===== src/rtl/ifetch_unit.sv =====
// ifetch_unit: instruction fetch stage in front of the control decoder.
// Owns the PC, issues in-order word fetches to instruction memory, buffers
// returned words in a small prefetch FIFO and hands them to decode with a
// valid/ready handshake. A redirect (pc_sel) reloads the PC, flushes the
// buffered words and squashes responses for requests already in flight.
//
// Build option: define IFETCH_BYPASS_EN to let a response go straight to
// decode in the same cycle when the FIFO is empty and nothing is being
// dropped. Without it every response is written to the FIFO first.

// Run-time checks on the fetch buffer bookkeeping; instantiated by ifetch_unit.
module ifetch_unit_chk #(
  parameter int unsigned CW = 2
) (
  input  logic          clk,
  input  logic          rst_n,
  input  logic          push_i,
  input  logic          pop_i,
  input  logic          full_i,
  input  logic          rsp_valid_i,
  input  logic [CW-1:0] outs_i
);

  // The credit rule must make a write into a full FIFO impossible.
  a_no_overflow: assert property (@(posedge clk) disable iff (!rst_n)
    !(push_i && full_i && !pop_i));

  // Every response must belong to a request that is still counted in flight.
  a_no_orphan_rsp: assert property (@(posedge clk) disable iff (!rst_n)
    !(rsp_valid_i && (outs_i == {CW{1'b0}})));

endmodule

module ifetch_unit #(
  parameter int unsigned     XLEN       = 32,
  parameter logic [XLEN-1:0] RESET_PC   = 32'h0000_0000,
  parameter int unsigned     FIFO_DEPTH = 2
) (
  input  logic            clk,
  input  logic            rst_n,
  input  logic            pc_sel,
  input  logic [XLEN-1:0] pc_target,
  output logic            imem_req_valid,
  input  logic            imem_req_ready,
  output logic [XLEN-1:0] imem_req_addr,
  input  logic            imem_rsp_valid,
  input  logic [XLEN-1:0] imem_rsp_data,
  output logic [XLEN-1:0] instr,
  output logic [XLEN-1:0] instr_pc,
  output logic            instr_valid,
  input  logic            instr_ready,
  output logic            misaligned
);

  // Pointer width, counter width (must hold FIFO_DEPTH itself) and one extra
  // bit so that fifo_count + outstanding cannot overflow before the compare.
  localparam int unsigned PW  = $clog2(FIFO_DEPTH);
  localparam int unsigned CW  = PW + 1;
  localparam int unsigned CW1 = CW + 1;

  localparam logic [CW:0]     DEPTH_C   = CW1'(FIFO_DEPTH);
  localparam logic [CW-1:0]   DEPTH_CW  = CW'(FIFO_DEPTH);
  localparam logic [XLEN-1:0] NOP_INSTR = XLEN'(32'h0000_0013);
  localparam logic [XLEN-1:0] PC_STEP   = XLEN'(32'd4);

  localparam logic [1:0] ST_BOOT  = 2'd0;
  localparam logic [1:0] ST_RUN   = 2'd1;
  localparam logic [1:0] ST_FLUSH = 2'd2;

  // Control state
  logic [1:0]      state_q,   state_d;
  logic [XLEN-1:0] pc_q,      pc_d;
  logic [CW-1:0]   outs_q,    outs_d;
  logic [CW-1:0]   drop_q,    drop_d;

  // Prefetch FIFO: instruction word plus the PC it was fetched from
  logic [XLEN-1:0] fifo_data_q [FIFO_DEPTH];
  logic [XLEN-1:0] fifo_pc_q   [FIFO_DEPTH];
  logic [PW-1:0]   fifo_rd_q,  fifo_rd_d;
  logic [PW-1:0]   fifo_wr_q,  fifo_wr_d;
  logic [CW-1:0]   fifo_cnt_q, fifo_cnt_d;

  // Address queue: PCs of post-redirect requests still waiting for data
  logic [XLEN-1:0] aq_pc_q [FIFO_DEPTH];
  logic [PW-1:0]   aq_rd_q, aq_rd_d;
  logic [PW-1:0]   aq_wr_q, aq_wr_d;

  // Per-cycle qualifiers
  logic fifo_empty_s;
  logic fifo_full_s;
  logic credit_ok_s;
  logic req_valid_s;
  logic req_fire_s;
  logic drop_busy_s;
  logic rsp_keep_s;
  logic bypass_s;
  logic valid_s;
  logic pop_s;
  logic push_s;
  logic [CW-1:0] outs_next_s;

  // Handshake qualifiers and routing of this cycle's response.
  always_comb begin
    fifo_empty_s = (fifo_cnt_q == {CW{1'b0}});
    fifo_full_s  = (fifo_cnt_q == DEPTH_CW);
    // Buffered plus in-flight words may never exceed the FIFO size, so
    // every response is guaranteed a slot.
    credit_ok_s  = (({1'b0, fifo_cnt_q} + {1'b0, outs_q}) < DEPTH_C);
    req_valid_s  = rst_n & (state_q != ST_BOOT) & ~pc_sel & credit_ok_s;
    req_fire_s   = req_valid_s & imem_req_ready;
    drop_busy_s  = (drop_q != {CW{1'b0}});
    // A response landing in a redirect cycle is wrong-path and discarded.
    rsp_keep_s   = imem_rsp_valid & ~drop_busy_s & ~pc_sel;
`ifdef IFETCH_BYPASS_EN
    bypass_s     = rst_n & rsp_keep_s & fifo_empty_s;
`else
    bypass_s     = 1'b0;
`endif
    valid_s      = ~fifo_empty_s | bypass_s;
    pop_s        = ~fifo_empty_s & instr_ready;
    // A bypassed word taken by decode this cycle never enters the FIFO.
    push_s       = rsp_keep_s & ~(bypass_s & instr_ready);
  end

  // Next PC, in-flight/drop counters and FSM state; redirect wins over all.
  always_comb begin
    outs_next_s = outs_q + {{(CW-1){1'b0}}, req_fire_s}
                         - {{(CW-1){1'b0}}, imem_rsp_valid};
    outs_d      = outs_next_s;
    if (pc_sel) begin
      pc_d    = {pc_target[XLEN-1:2], 2'b00};
      // Everything still in flight after this cycle is wrong-path.
      drop_d  = outs_next_s;
      if (outs_next_s != {CW{1'b0}}) begin
        state_d = ST_FLUSH;
      end else begin
        state_d = ST_RUN;
      end
    end else begin
      if (req_fire_s) begin
        pc_d = pc_q + PC_STEP;
      end else begin
        pc_d = pc_q;
      end
      if (imem_rsp_valid && drop_busy_s) begin
        drop_d = drop_q - {{(CW-1){1'b0}}, 1'b1};
      end else begin
        drop_d = drop_q;
      end
      case (state_q)
        ST_BOOT: state_d = ST_RUN;
        ST_RUN, ST_FLUSH: begin
          if (drop_d != {CW{1'b0}}) begin
            state_d = ST_FLUSH;
          end else begin
            state_d = ST_RUN;
          end
        end
        // Unknown encoding: restart through BOOT, which issues nothing.
        default: state_d = ST_BOOT;
      endcase
    end
  end

  // FIFO and address-queue pointer bookkeeping; a redirect empties both.
  always_comb begin
    if (pc_sel) begin
      fifo_rd_d  = {PW{1'b0}};
      fifo_wr_d  = {PW{1'b0}};
      fifo_cnt_d = {CW{1'b0}};
      aq_rd_d    = {PW{1'b0}};
      aq_wr_d    = {PW{1'b0}};
    end else begin
      if (pop_s) begin
        fifo_rd_d = fifo_rd_q + {{(PW-1){1'b0}}, 1'b1};
      end else begin
        fifo_rd_d = fifo_rd_q;
      end
      if (push_s) begin
        fifo_wr_d = fifo_wr_q + {{(PW-1){1'b0}}, 1'b1};
      end else begin
        fifo_wr_d = fifo_wr_q;
      end
      fifo_cnt_d = fifo_cnt_q + {{(CW-1){1'b0}}, push_s}
                              - {{(CW-1){1'b0}}, pop_s};
      if (req_fire_s) begin
        aq_wr_d = aq_wr_q + {{(PW-1){1'b0}}, 1'b1};
      end else begin
        aq_wr_d = aq_wr_q;
      end
      // Only kept responses consume an address; dropped ones were never
      // recorded after the flush.
      if (rsp_keep_s) begin
        aq_rd_d = aq_rd_q + {{(PW-1){1'b0}}, 1'b1};
      end else begin
        aq_rd_d = aq_rd_q;
      end
    end
  end

  // Decode-facing outputs: FIFO head, bypassed response, or a NOP when idle.
  always_comb begin
    if (!fifo_empty_s) begin
      instr    = fifo_data_q[fifo_rd_q];
      instr_pc = fifo_pc_q[fifo_rd_q];
    end else if (bypass_s) begin
      instr    = imem_rsp_data;
      instr_pc = aq_pc_q[aq_rd_q];
    end else begin
      instr    = NOP_INSTR;
      instr_pc = {XLEN{1'b0}};
    end
  end

  assign instr_valid    = valid_s;
  assign imem_req_valid = req_valid_s;
  assign imem_req_addr  = pc_q;
  assign misaligned     = rst_n & pc_sel & (pc_target[1:0] != 2'b00);

  // Control registers with synchronous active-low reset.
  always_ff @(posedge clk) begin
    if (!rst_n) begin
      state_q    <= ST_BOOT;
      pc_q       <= RESET_PC;
      outs_q     <= {CW{1'b0}};
      drop_q     <= {CW{1'b0}};
      fifo_rd_q  <= {PW{1'b0}};
      fifo_wr_q  <= {PW{1'b0}};
      fifo_cnt_q <= {CW{1'b0}};
      aq_rd_q    <= {PW{1'b0}};
      aq_wr_q    <= {PW{1'b0}};
    end else begin
      state_q    <= state_d;
      pc_q       <= pc_d;
      outs_q     <= outs_d;
      drop_q     <= drop_d;
      fifo_rd_q  <= fifo_rd_d;
      fifo_wr_q  <= fifo_wr_d;
      fifo_cnt_q <= fifo_cnt_d;
      aq_rd_q    <= aq_rd_d;
      aq_wr_q    <= aq_wr_d;
    end
  end

  // FIFO and address-queue storage writes.
  always_ff @(posedge clk) begin
    if (!rst_n) begin
      for (int unsigned i = 0; i < FIFO_DEPTH; i++) begin
        fifo_data_q[i] <= {XLEN{1'b0}};
        fifo_pc_q[i]   <= {XLEN{1'b0}};
        aq_pc_q[i]     <= {XLEN{1'b0}};
      end
    end else begin
      if (push_s) begin
        fifo_data_q[fifo_wr_q] <= imem_rsp_data;
        fifo_pc_q[fifo_wr_q]   <= aq_pc_q[aq_rd_q];
      end
      if (req_fire_s) begin
        aq_pc_q[aq_wr_q] <= pc_q;
      end
    end
  end

  ifetch_unit_chk #(
    .CW (CW)
  ) u_chk (
    .clk         (clk),
    .rst_n       (rst_n),
    .push_i      (push_s),
    .pop_i       (pop_s),
    .full_i      (fifo_full_s),
    .rsp_valid_i (imem_rsp_valid),
    .outs_i      (outs_q)
  );

endmodule

===== config.mk =====
export PLATFORM = ihp-sg13g2
export DESIGN_NAME = ifetch_unit
export DESIGN_NICKNAME = d
export VERILOG_FILES = /design/src/rtl/ifetch_unit.sv
export SDC_FILE = /design/constraint.sdc
export NUM_CORES = 1
export LEC_CHECK = 0
export BUFFER_PORTS_ARGS = -buffer_cell sg13g2_buf_2
export CORE_UTILIZATION = 62
export CTS_CLUSTER_DIAMETER = 200
export DETAILED_ROUTE_END_ITERATION = 6
export PLACE_DENSITY = 0.87
export SETUP_SLACK_MARGIN = 0.5
export SLEW_MARGIN = 20
export SYNTH_ARGS = -nofsm -noshare
export SYNTH_HDL_FRONTEND = slang
export SYNTH_SLANG_ARGS = --single-unit

===== constraint.sdc =====
create_clock -name clk -period 3.3 [get_ports clk]
set_input_delay 0.165 -clock clk [delete_from_list [all_inputs] [get_ports clk]]
set_output_delay 0.165 -clock clk [all_outputs]
set_load 0.05 [all_outputs]

# After elaboration in Yosys (flattened, before gate mapping)
# Memory sizes are Yosys's and may differ from the RTL's. A register that Yosys moved wholly into a read port is not among the register bits.
# Index checks and enable logic that the tools add are counted.
dict set report totals {
  ramBits 192
  reg_bits 44
  n_memories 3
}
dict set report classes {
  n_addsub 11
  mux 33
  eq_ne 2
  bitwise_logic 13
  magnitude_cmp 1
  reduce_logical 14
}
# memory depth width read_ports rd_clocked_by_memory_dff wr line
set mem_list {}
lappend mem_list {aq_pc_q 2 32 1 1 2 84} ;# logic [XLEN-1:0] aq_pc_q [FIFO_DEPTH];
lappend mem_list {fifo_data_q 2 32 1 1 2 77} ;# logic [XLEN-1:0] fifo_data_q [FIFO_DEPTH];
lappend mem_list {fifo_pc_q 2 32 1 1 2 78} ;# logic [XLEN-1:0] fifo_pc_q [FIFO_DEPTH];
# cell count
set ops {}
lappend ops {{$mux 32} 7}
lappend ops {{$reduce_or 32->1} 3}
lappend ops {{$add 32x3->32 const B} 1}
lappend ops {{$mux 1} 19}
lappend ops {{$mux 2} 6}
lappend ops {{$reduce_bool 2->1} 6}
lappend ops {{$and 1x1->1} 9}
lappend ops {{$add 1x1->1 const B} 4}
lappend ops {{$add 2x1->2} 2}
lappend ops {{$logic_not 2->1} 2}
lappend ops {{$not 1->1} 4}
lappend ops {{$pmux 2 s2} 1}
lappend ops {{$reduce_or 2->1} 2}
lappend ops {{$sub 2x1->2} 2}
lappend ops {{$add 2x2->3} 1}
lappend ops {{$lt 3x2->1 const B} 1}
lappend ops {{$eq 2x1->1 const B} 1}
lappend ops {{$eq 2x2->1 const B} 1}
lappend ops {{$sub 2x1->2 const B} 1}
lappend ops {{$logic_and 1x1->1} 1}

# Longest topological paths before layout
# Gate-level depths: netlist of run 1.
dict set report depth {
  ltp_word 10
  ltp_mapped 10
  ltp_nobuf 6
}

# Least setup slack after synthesis of run 1
# OpenSTA, ideal clock, no wires.
dict set report synth_path {
  kind {register to register}
  startpoint {register pc_q[4] (netlist: imem_req_addr[4])}
  endpoint {register pc_q[27] (netlist: imem_req_addr[27])}
  setup_ns 0.126
  arrival_time_ns 1.413
  stages_incl_launch_ff 9
  slack_ns 1.761
  period_less_slack_ns 1.539
  n_path_buf 3
  cell_sequence {dfrbpq_1 buf_16 nand4_1 buf_4 nor4_2 and4_1 buf_8 a21o_1 a21oi_2}
}
dict set report synth_via {
  elab_chain_len 3
}
# element line
set synth_lines {}
lappend synth_lines {{start: declaration} 72} ;# logic [XLEN-1:0] pc_q, pc_d;
lappend synth_lines {{start signal: assignment} 234} ;# pc_q <= pc_d;
lappend synth_lines {{$add 32x3->32} 141} ;# pc_d = pc_q + PC_STEP;
lappend synth_lines {{$mux 32} 140} ;# if (req_fire_s) begin
lappend synth_lines {{$mux 32} 130} ;# if (pc_sel) begin
# No other way between the ends. The select of a mux whose other input is x is not followed.
# A chain may end at the register's enable or synchronous reset.

# Final worst setup path of run 1
dict set report layout_path {
  startpoint {register pc_q[5] (netlist: imem_req_addr[5])}
  endpoint {register pc_q[21] (netlist: imem_req_addr[21])}
}
# Same word-level chain as after synthesis.

==> flow_metrics.tcl, run 1 <==
set metrics [dict create \
    grt_pass1_wl_um 67450 \
    relSlewSlack 0.8049 \
    critPathKind "reg -> reg" \
    finalSetupViolCount 0 \
    total_power_mw 6.643 \
    netlist_instances 1370 \
    io_buffer_count 164 \
    setup_slack_ps 1321 \
    synth_common_cells "261 x nand2_1, 228 x dfrbpq_1, 184 x o21ai_1" \
    cts_buffers 38 \
    antenna_found_initial 0 \
    maxCapViolCount 0 \
    clock_latency_ps 290 \
    status "complete, no violations" \
    synth_cell_types 40 \
    ys_warn_count 1 \
    path_cells "nand4_1, nor4_2, nand4_1, o21ai_1, a21oi_1" \
    viasPerCell 5.609 \
    clock_path_buffers 3 \
    dp_hpwl_um 32870 \
    critPathMaxFanout 8 \
    tightest_slew_ps 489.2 \
    num_vias 10120 \
    drv_fanout 0 \
    io_pins 169 \
    htree_levels 3 \
    rows 48 \
    grt_pass1_vias 10300 \
    fin_setup_tns_ps 0 \
    hold_depth 3 \
    worstPathArrival_ps 2140 \
    drt_wl_total_um 42920 \
    rsz0062_at_grt "no" \
    hold_path_class "in -> reg" \
    grt_max_degree 9 \
    slew_viol_final 0 \
    critPathTopFamily "simple AND/OR/NAND/NOR gates" \
    clock_skew_ps 7.010 \
    clkTransAtPathRegs_ps 30 \
    timing.critical_path.buf_inv 0 \
    fin_crit_sh 0.5998 \
    cts_setup_buffers 0 \
    fin_nets 1873 \
    n_tap_cell 0 \
    leakagePower_nw 643.4 \
    grt_use_total 0.1149 \
    syn-cell-area_mm2 0.02157 \
    cts_hold_buffers 0 \
    area_delta_synth_final_pct 20.67 \
    cts_sinks 228 \
    cts_tree "built" \
    die_h_um 221.5 \
    synth.most_common_cell "nand2_1" \
    synthTopCellsByArea "dfrbpq_1 52%, nand2_1 8.8%, o21ai_1 7.7%" \
    first_pass_iters 5 \
    drive_above_1_share 0.1191 \
    gp_congestion 0.5586 \
    ys_seq_elements 228 \
    synth_top_flop_cell "dfrbpq_1" \
    min_period_ps 1979 \
    nFillCells 1428 \
    fin_area_mm2 0.02603 \
    die_w_um 221.5 \
    hold_violations 0 \
    core_mm2 0.03379 \
    r2r_cells 5 \
    cp_slowest_stage_delay_ps 540 \
    synth_top_cell_by_area "dfrbpq_1" \
    crit_cells 5 \
    irDropWorstVdd_uv 4666 \
    pwr_density_cell_mw_per_mm2 255.2 \
    critPathRequiredTime_ps 3460 \
    cts_root_buf "buf_8" \
    dieArea_mm2 0.04907 \
    ctsResizeCount 0 \
    dpl_cell_area_mm2 0.02436 \
    fmax_mhz 505.2 \
    wl_per_cell_um 23.78 \
    start_kind "flip-flop" \
    initial_utilization 0.6384 \
    synth_top_cell_area_share 0.5178 \
    antenna_cells 0 \
    grt-ovfl-total 0 \
    pre_cts_ws_ps 1349 \
    drt-initial-drc-count 648 \
    ys_seq_area_frac 0.5178 \
    worst_setup_path_end_kind "flip-flop" \
    drc 0 \
    timing.critical_path.mode_cell "nand4_1" \
    synth.avg_cell_area_um2 15.75 \
    slowest_stage "nand4_1" \
    ant_nets 0 \
]
==> cell usage in the layout (no fill, tap or decap), drive strengths merged <==
| cell | n |
|---|---|
| nand3 | 62 |
| a21oi | 88 |
| nor4 | 5 |
| xor2 | 13 |
| nand2b | 68 |
| mux2 | 62 |
| or2 | 2 |
| or3 | 1 |
| tielo | 4 |
| inv | 108 |
| o21ai | 184 |
| nor2b | 10 |
| dfrbpq | 228 |
| a221oi | 4 |
| and4 | 4 |
| nor3 | 15 |
| nor2 | 38 |
| a21o | 3 |
| nand3b | 1 |
| or4 | 1 |
| and2 | 38 |
| nand4 | 15 |
| a22oi | 16 |
| nand2 | 262 |
| and3 | 4 |
| xnor2 | 6 |
| tiehi | 228 |
| buf | 335 |
==> registers in the layout, indices dropped and copies added (netlist names), named ones only <==
register and flops:
outs_q 2, fifo_cnt_q 2, fifo_pc_q 60, aq_wr_q 1, fifo_wr_q 1, imem_req_addr 30, drop_q 2, fifo_data_q 64
fifo_rd_q 1, state_q 2, aq_pc_q 60, aq_rd_q 1
==> power by group <==
part           switching, mW  internal, mW
clock network          0.810          1.61
registers             0.0450          3.83
logic                  0.241         0.112
==> path summary, 6_finish.rpt <==
check,from,end,slack [ps]
worst max-delay path,imem_req_addr[5],imem_req_addr[21],1320
worst min register to register,fifo_data_q[1][3],fifo_data_q[1][3],280
worst max register to register,imem_req_addr[5],imem_req_addr[21],1320
worst min-delay path,imem_rsp_data[6],fifo_data_q[0][6],50
==> worst min-delay path, cell delays in order <==
cell and delay, ps:
buf_2 60, nand2_1 30, o21ai_1 40
==> layout make-up <==
type	instances	area (um2)	area share
Timing Repair Buffer	294	2433	0.09347
Inverter	107	584.2	0.02244
Clock buffer	41	1664	0.06392
Tie cell	232	1684	0.06468
Multi-Input combinational cell	902	8486	0.3260
Sequential cell	228	11170	0.4291
Clock inverter	1	10.89	0.0004182
==> metrics by stage <==
step                hold slack, ps  std cells    util
finish                       49.93       1805  0.7704
global route                 21.29       1805  0.7704
CTS                          26.65       1805  0.7704
detailed placement           281.3       1763  0.7208
global placement             275.0       1763  0.7208
floorplan                    260.6       1600       -
==> logic make-up after synthesis <==
logic type,count (synthesis),share of synthesized area
AO/OA/AOI/OAI,295,0.1272
buffers and inverters,238,0.08815
multiplexers,62,0.05215
XOR/XNOR,19,0.01279
flip-flops,228,0.5178
other,2,0.0006729
AND/OR/NAND/NOR,526,0.2013
==> metal layers <==
layer	up-vias	global-route usage	wire length, um
Metal5	-	0	0
Metal2	4593	0.2911	22810
Metal4	0	0.0006256	1157
Metal3	237	0.1789	18960
Metal1	5294	-	-
Note: power is estimated with default switching activity, not from simulation.
==> run 2: changes to the inputs <==
Settings changed: CORE_UTILIZATION 62 to 52, PLACE_DENSITY 0.87 to 0.78.
Clock period 3.3 ns to 1.8 ns, I/O delays scaled along.
==> run 2 against run 1 <==
- total power increased by 87%
- largest power group unchanged
- critical path depth up 9
- via count rose by 7.8%
- largest cell class unchanged
- cell area rose by 12%
- setup slack lost 910 ps
==> flow_metrics.tcl, run 2 (same netlist as run 1, synthesis figures left out) <==
set metrics [dict create \
    initial_utilization 0.5303 \
    start_kind "flip-flop" \
    num_vias 10910 \
    gp_congestion 0.5725 \
    worst_setup_path_end_kind "flip-flop" \
    dieArea_mm2 0.05697 \
    hold_path_class "in -> reg" \
    wl_metal2_um 26040 \
    drt-initial-drc-count 700 \
    fmax_mhz 721.3 \
    first_pass_iters 5 \
    io_buffer_count 164 \
    area_delta_synth_final_pct 35.08 \
    antenna_cells 0 \
    die_h_um 238.7 \
    critPathKind "reg -> reg" \
    regMostFlops "fifo_data_q" \
    rows 53 \
    top_regs "fifo_data_q x64, aq_pc_q x60, fifo_pc_q x60" \
    min_period_ps 1386 \
    clock_skew_ps 7.828 \
    hold_violations 0 \
    grt-ovfl-total 0 \
    wl_metal4_um 1775 \
    critPathMaxFanout 4 \
    fin_setup_tns_ps 0 \
    final_common_cell "nand2_1" \
    rr_endpoint "fifo_cnt_q[1]" \
    cts_sinks 228 \
    htree_levels 3 \
    maxCapViolCount 0 \
    wl_per_cell_um 25.11 \
    hold_depth 2 \
    dp_hpwl_um 32520 \
    tightest_slew_ps 249.4 \
    grt_pass1_wl_um 71240 \
    clkTransAtPathRegs_ps 30 \
    fin_crit_sh 0.7702 \
    grt_max_degree 9 \
    r2r-start "fifo_cnt_q[1]" \
    leakagePower_nw 951.7 \
    pwr_density_cell_mw_per_mm2 427.1 \
    n_tap_cell 0 \
    cts_root_buf "buf_8" \
    drt_wl_total_um 49110 \
    reg2reg_setup_slack_ps 410 \
    worstPathArrival_ps 1540 \
    cts_tree "built" \
    relSlewSlack 0.9005 \
    clock_latency_ps 290 \
    viasPerCell 5.579 \
    fin_nets 2024 \
    worstHoldStart "pc_sel" \
    largest_reg_flops 64 \
    core_mm2 0.04068 \
    layout_common_cells "252 x nand2_1, 228 x tiehi, 203 x dfrbpq_1" \
    r2r_cells 14 \
    rsz0062_at_grt "yes" \
    clock_path_buffers 3 \
    finalSetupViolCount 0 \
    grt_pass1_vias 10660 \
    io_pins 169 \
    drv_fanout 0 \
    irDropWorstVdd_uv 16370 \
    antenna_found_initial 0 \
    status "complete, no violations" \
    slew_viol_final 0 \
    die_w_um 238.7 \
    drive_above_1_share 0.2004 \
    critPathRequiredTime_ps 1950 \
    grt_use_total 0.1037 \
    hold_end "state_q[0]" \
    cts_buffers 38 \
    ant_nets 0 \
    drc 0 \
    detailroute.wirelength.metal3_um 21290 \
    final_core_util 0.7164 \
]
## run 2: cell types whose count changed in the layout (fill, tap and decap cells not counted), moves of 9 or more
cell	change
dfrbpq_1	-25
dfrbpq_2	+25
nand2_2	+9
buf_4	+43
buf_1	+13
nand2_1	-9
a21oi_1	-27
buf_8	+57
a21oi_2	+27
dlygate4sd3_1	+41
## run 2: critical path: stages (launching register included)
cell	delay, ps
dfrbpq_2	210
buf_1	80
buf_1	80
buf_1	70
buf_1	70
buf_1	70
buf_1	70
buf_1	70
buf_1	60
buf_1	60
buf_1	60
buf_1	60
buf_1	90
a21oi_1	80
nor3_1	120
## run 2: final cells by class
type,instances,area [um2]
clock buffers,41,1664
clock inverters,1,10.89
multi-input cells,902,8771
tie cells,232,1684
inverters,107,584.2
repair buffers,445,5211
fillers,1768,11540
flip-flops and latches,228,11210
## run 2: metrics by stage
stage | std cells | power [mW] | setup WS [ps] | instance area (um2) | hold WS [ps]
3_3_place_gp | 1789 | 7.776 | 216.5 | 24630 | 257.4
2_1_floorplan | 1600 | 7.608 | 392.1 | 23260 | 185.6
5_1_grt | 1956 | 12.74 | 316.4 | 29140 | 5.539
6_report | 1956 | 12.45 | 413.6 | 29140 | 21.96
3_5_place_dp | 1790 | 7.792 | 175.2 | 24630 | 263.9
4_1_cts | 1902 | 12.35 | 479.0 | 27790 | 0.7015
## run 2: power by group
part           switching [mW]  internal, mW
clock                    1.54          2.95
sequential             0.0787          7.03
combinational           0.507         0.341
total                    2.13          10.3
## run 2: how the worst max path moves through the flow
stage	from	endpoint	slack, ps	cells past startpoint
floorplan	imem_req_addr[5]	imem_req_addr[27]	390	8
global placement	imem_req_addr[5]	imem_req_addr[27]	220	5
detailed placement	drop_q[0]	fifo_data_q[1][23]	180	8
CTS	flip-flop	instr[28]	480	6
global route	fifo_cnt_q[1]	fifo_cnt_q[1]	320	14
finish	fifo_cnt_q[1]	fifo_cnt_q[1]	410	14
## run 2: per-layer routing
| layer | part of all wire | vias to the layer above | global-route usage |
|---|---|---|---|
| Metal5 | 0.00012 | - | 0 |
| Metal2 | 0.53 | 5009 | 0.2580 |
| Metal3 | 0.43 | 302 | 0.1656 |
| Metal4 | 0.036 | 4 | 0.0009165 |
| Metal1 | - | 5598 | - |
## run 2: what timing repair did
action | in CTS | in global routing
hold endpoints to repair | 73 | 0
setup buffers | 29 | 54
pin swaps | 16 | 34
gates resized for setup | 121 | 156
endpoints found under the setup margin | 254 | 234
hold buffers | 41 | 0
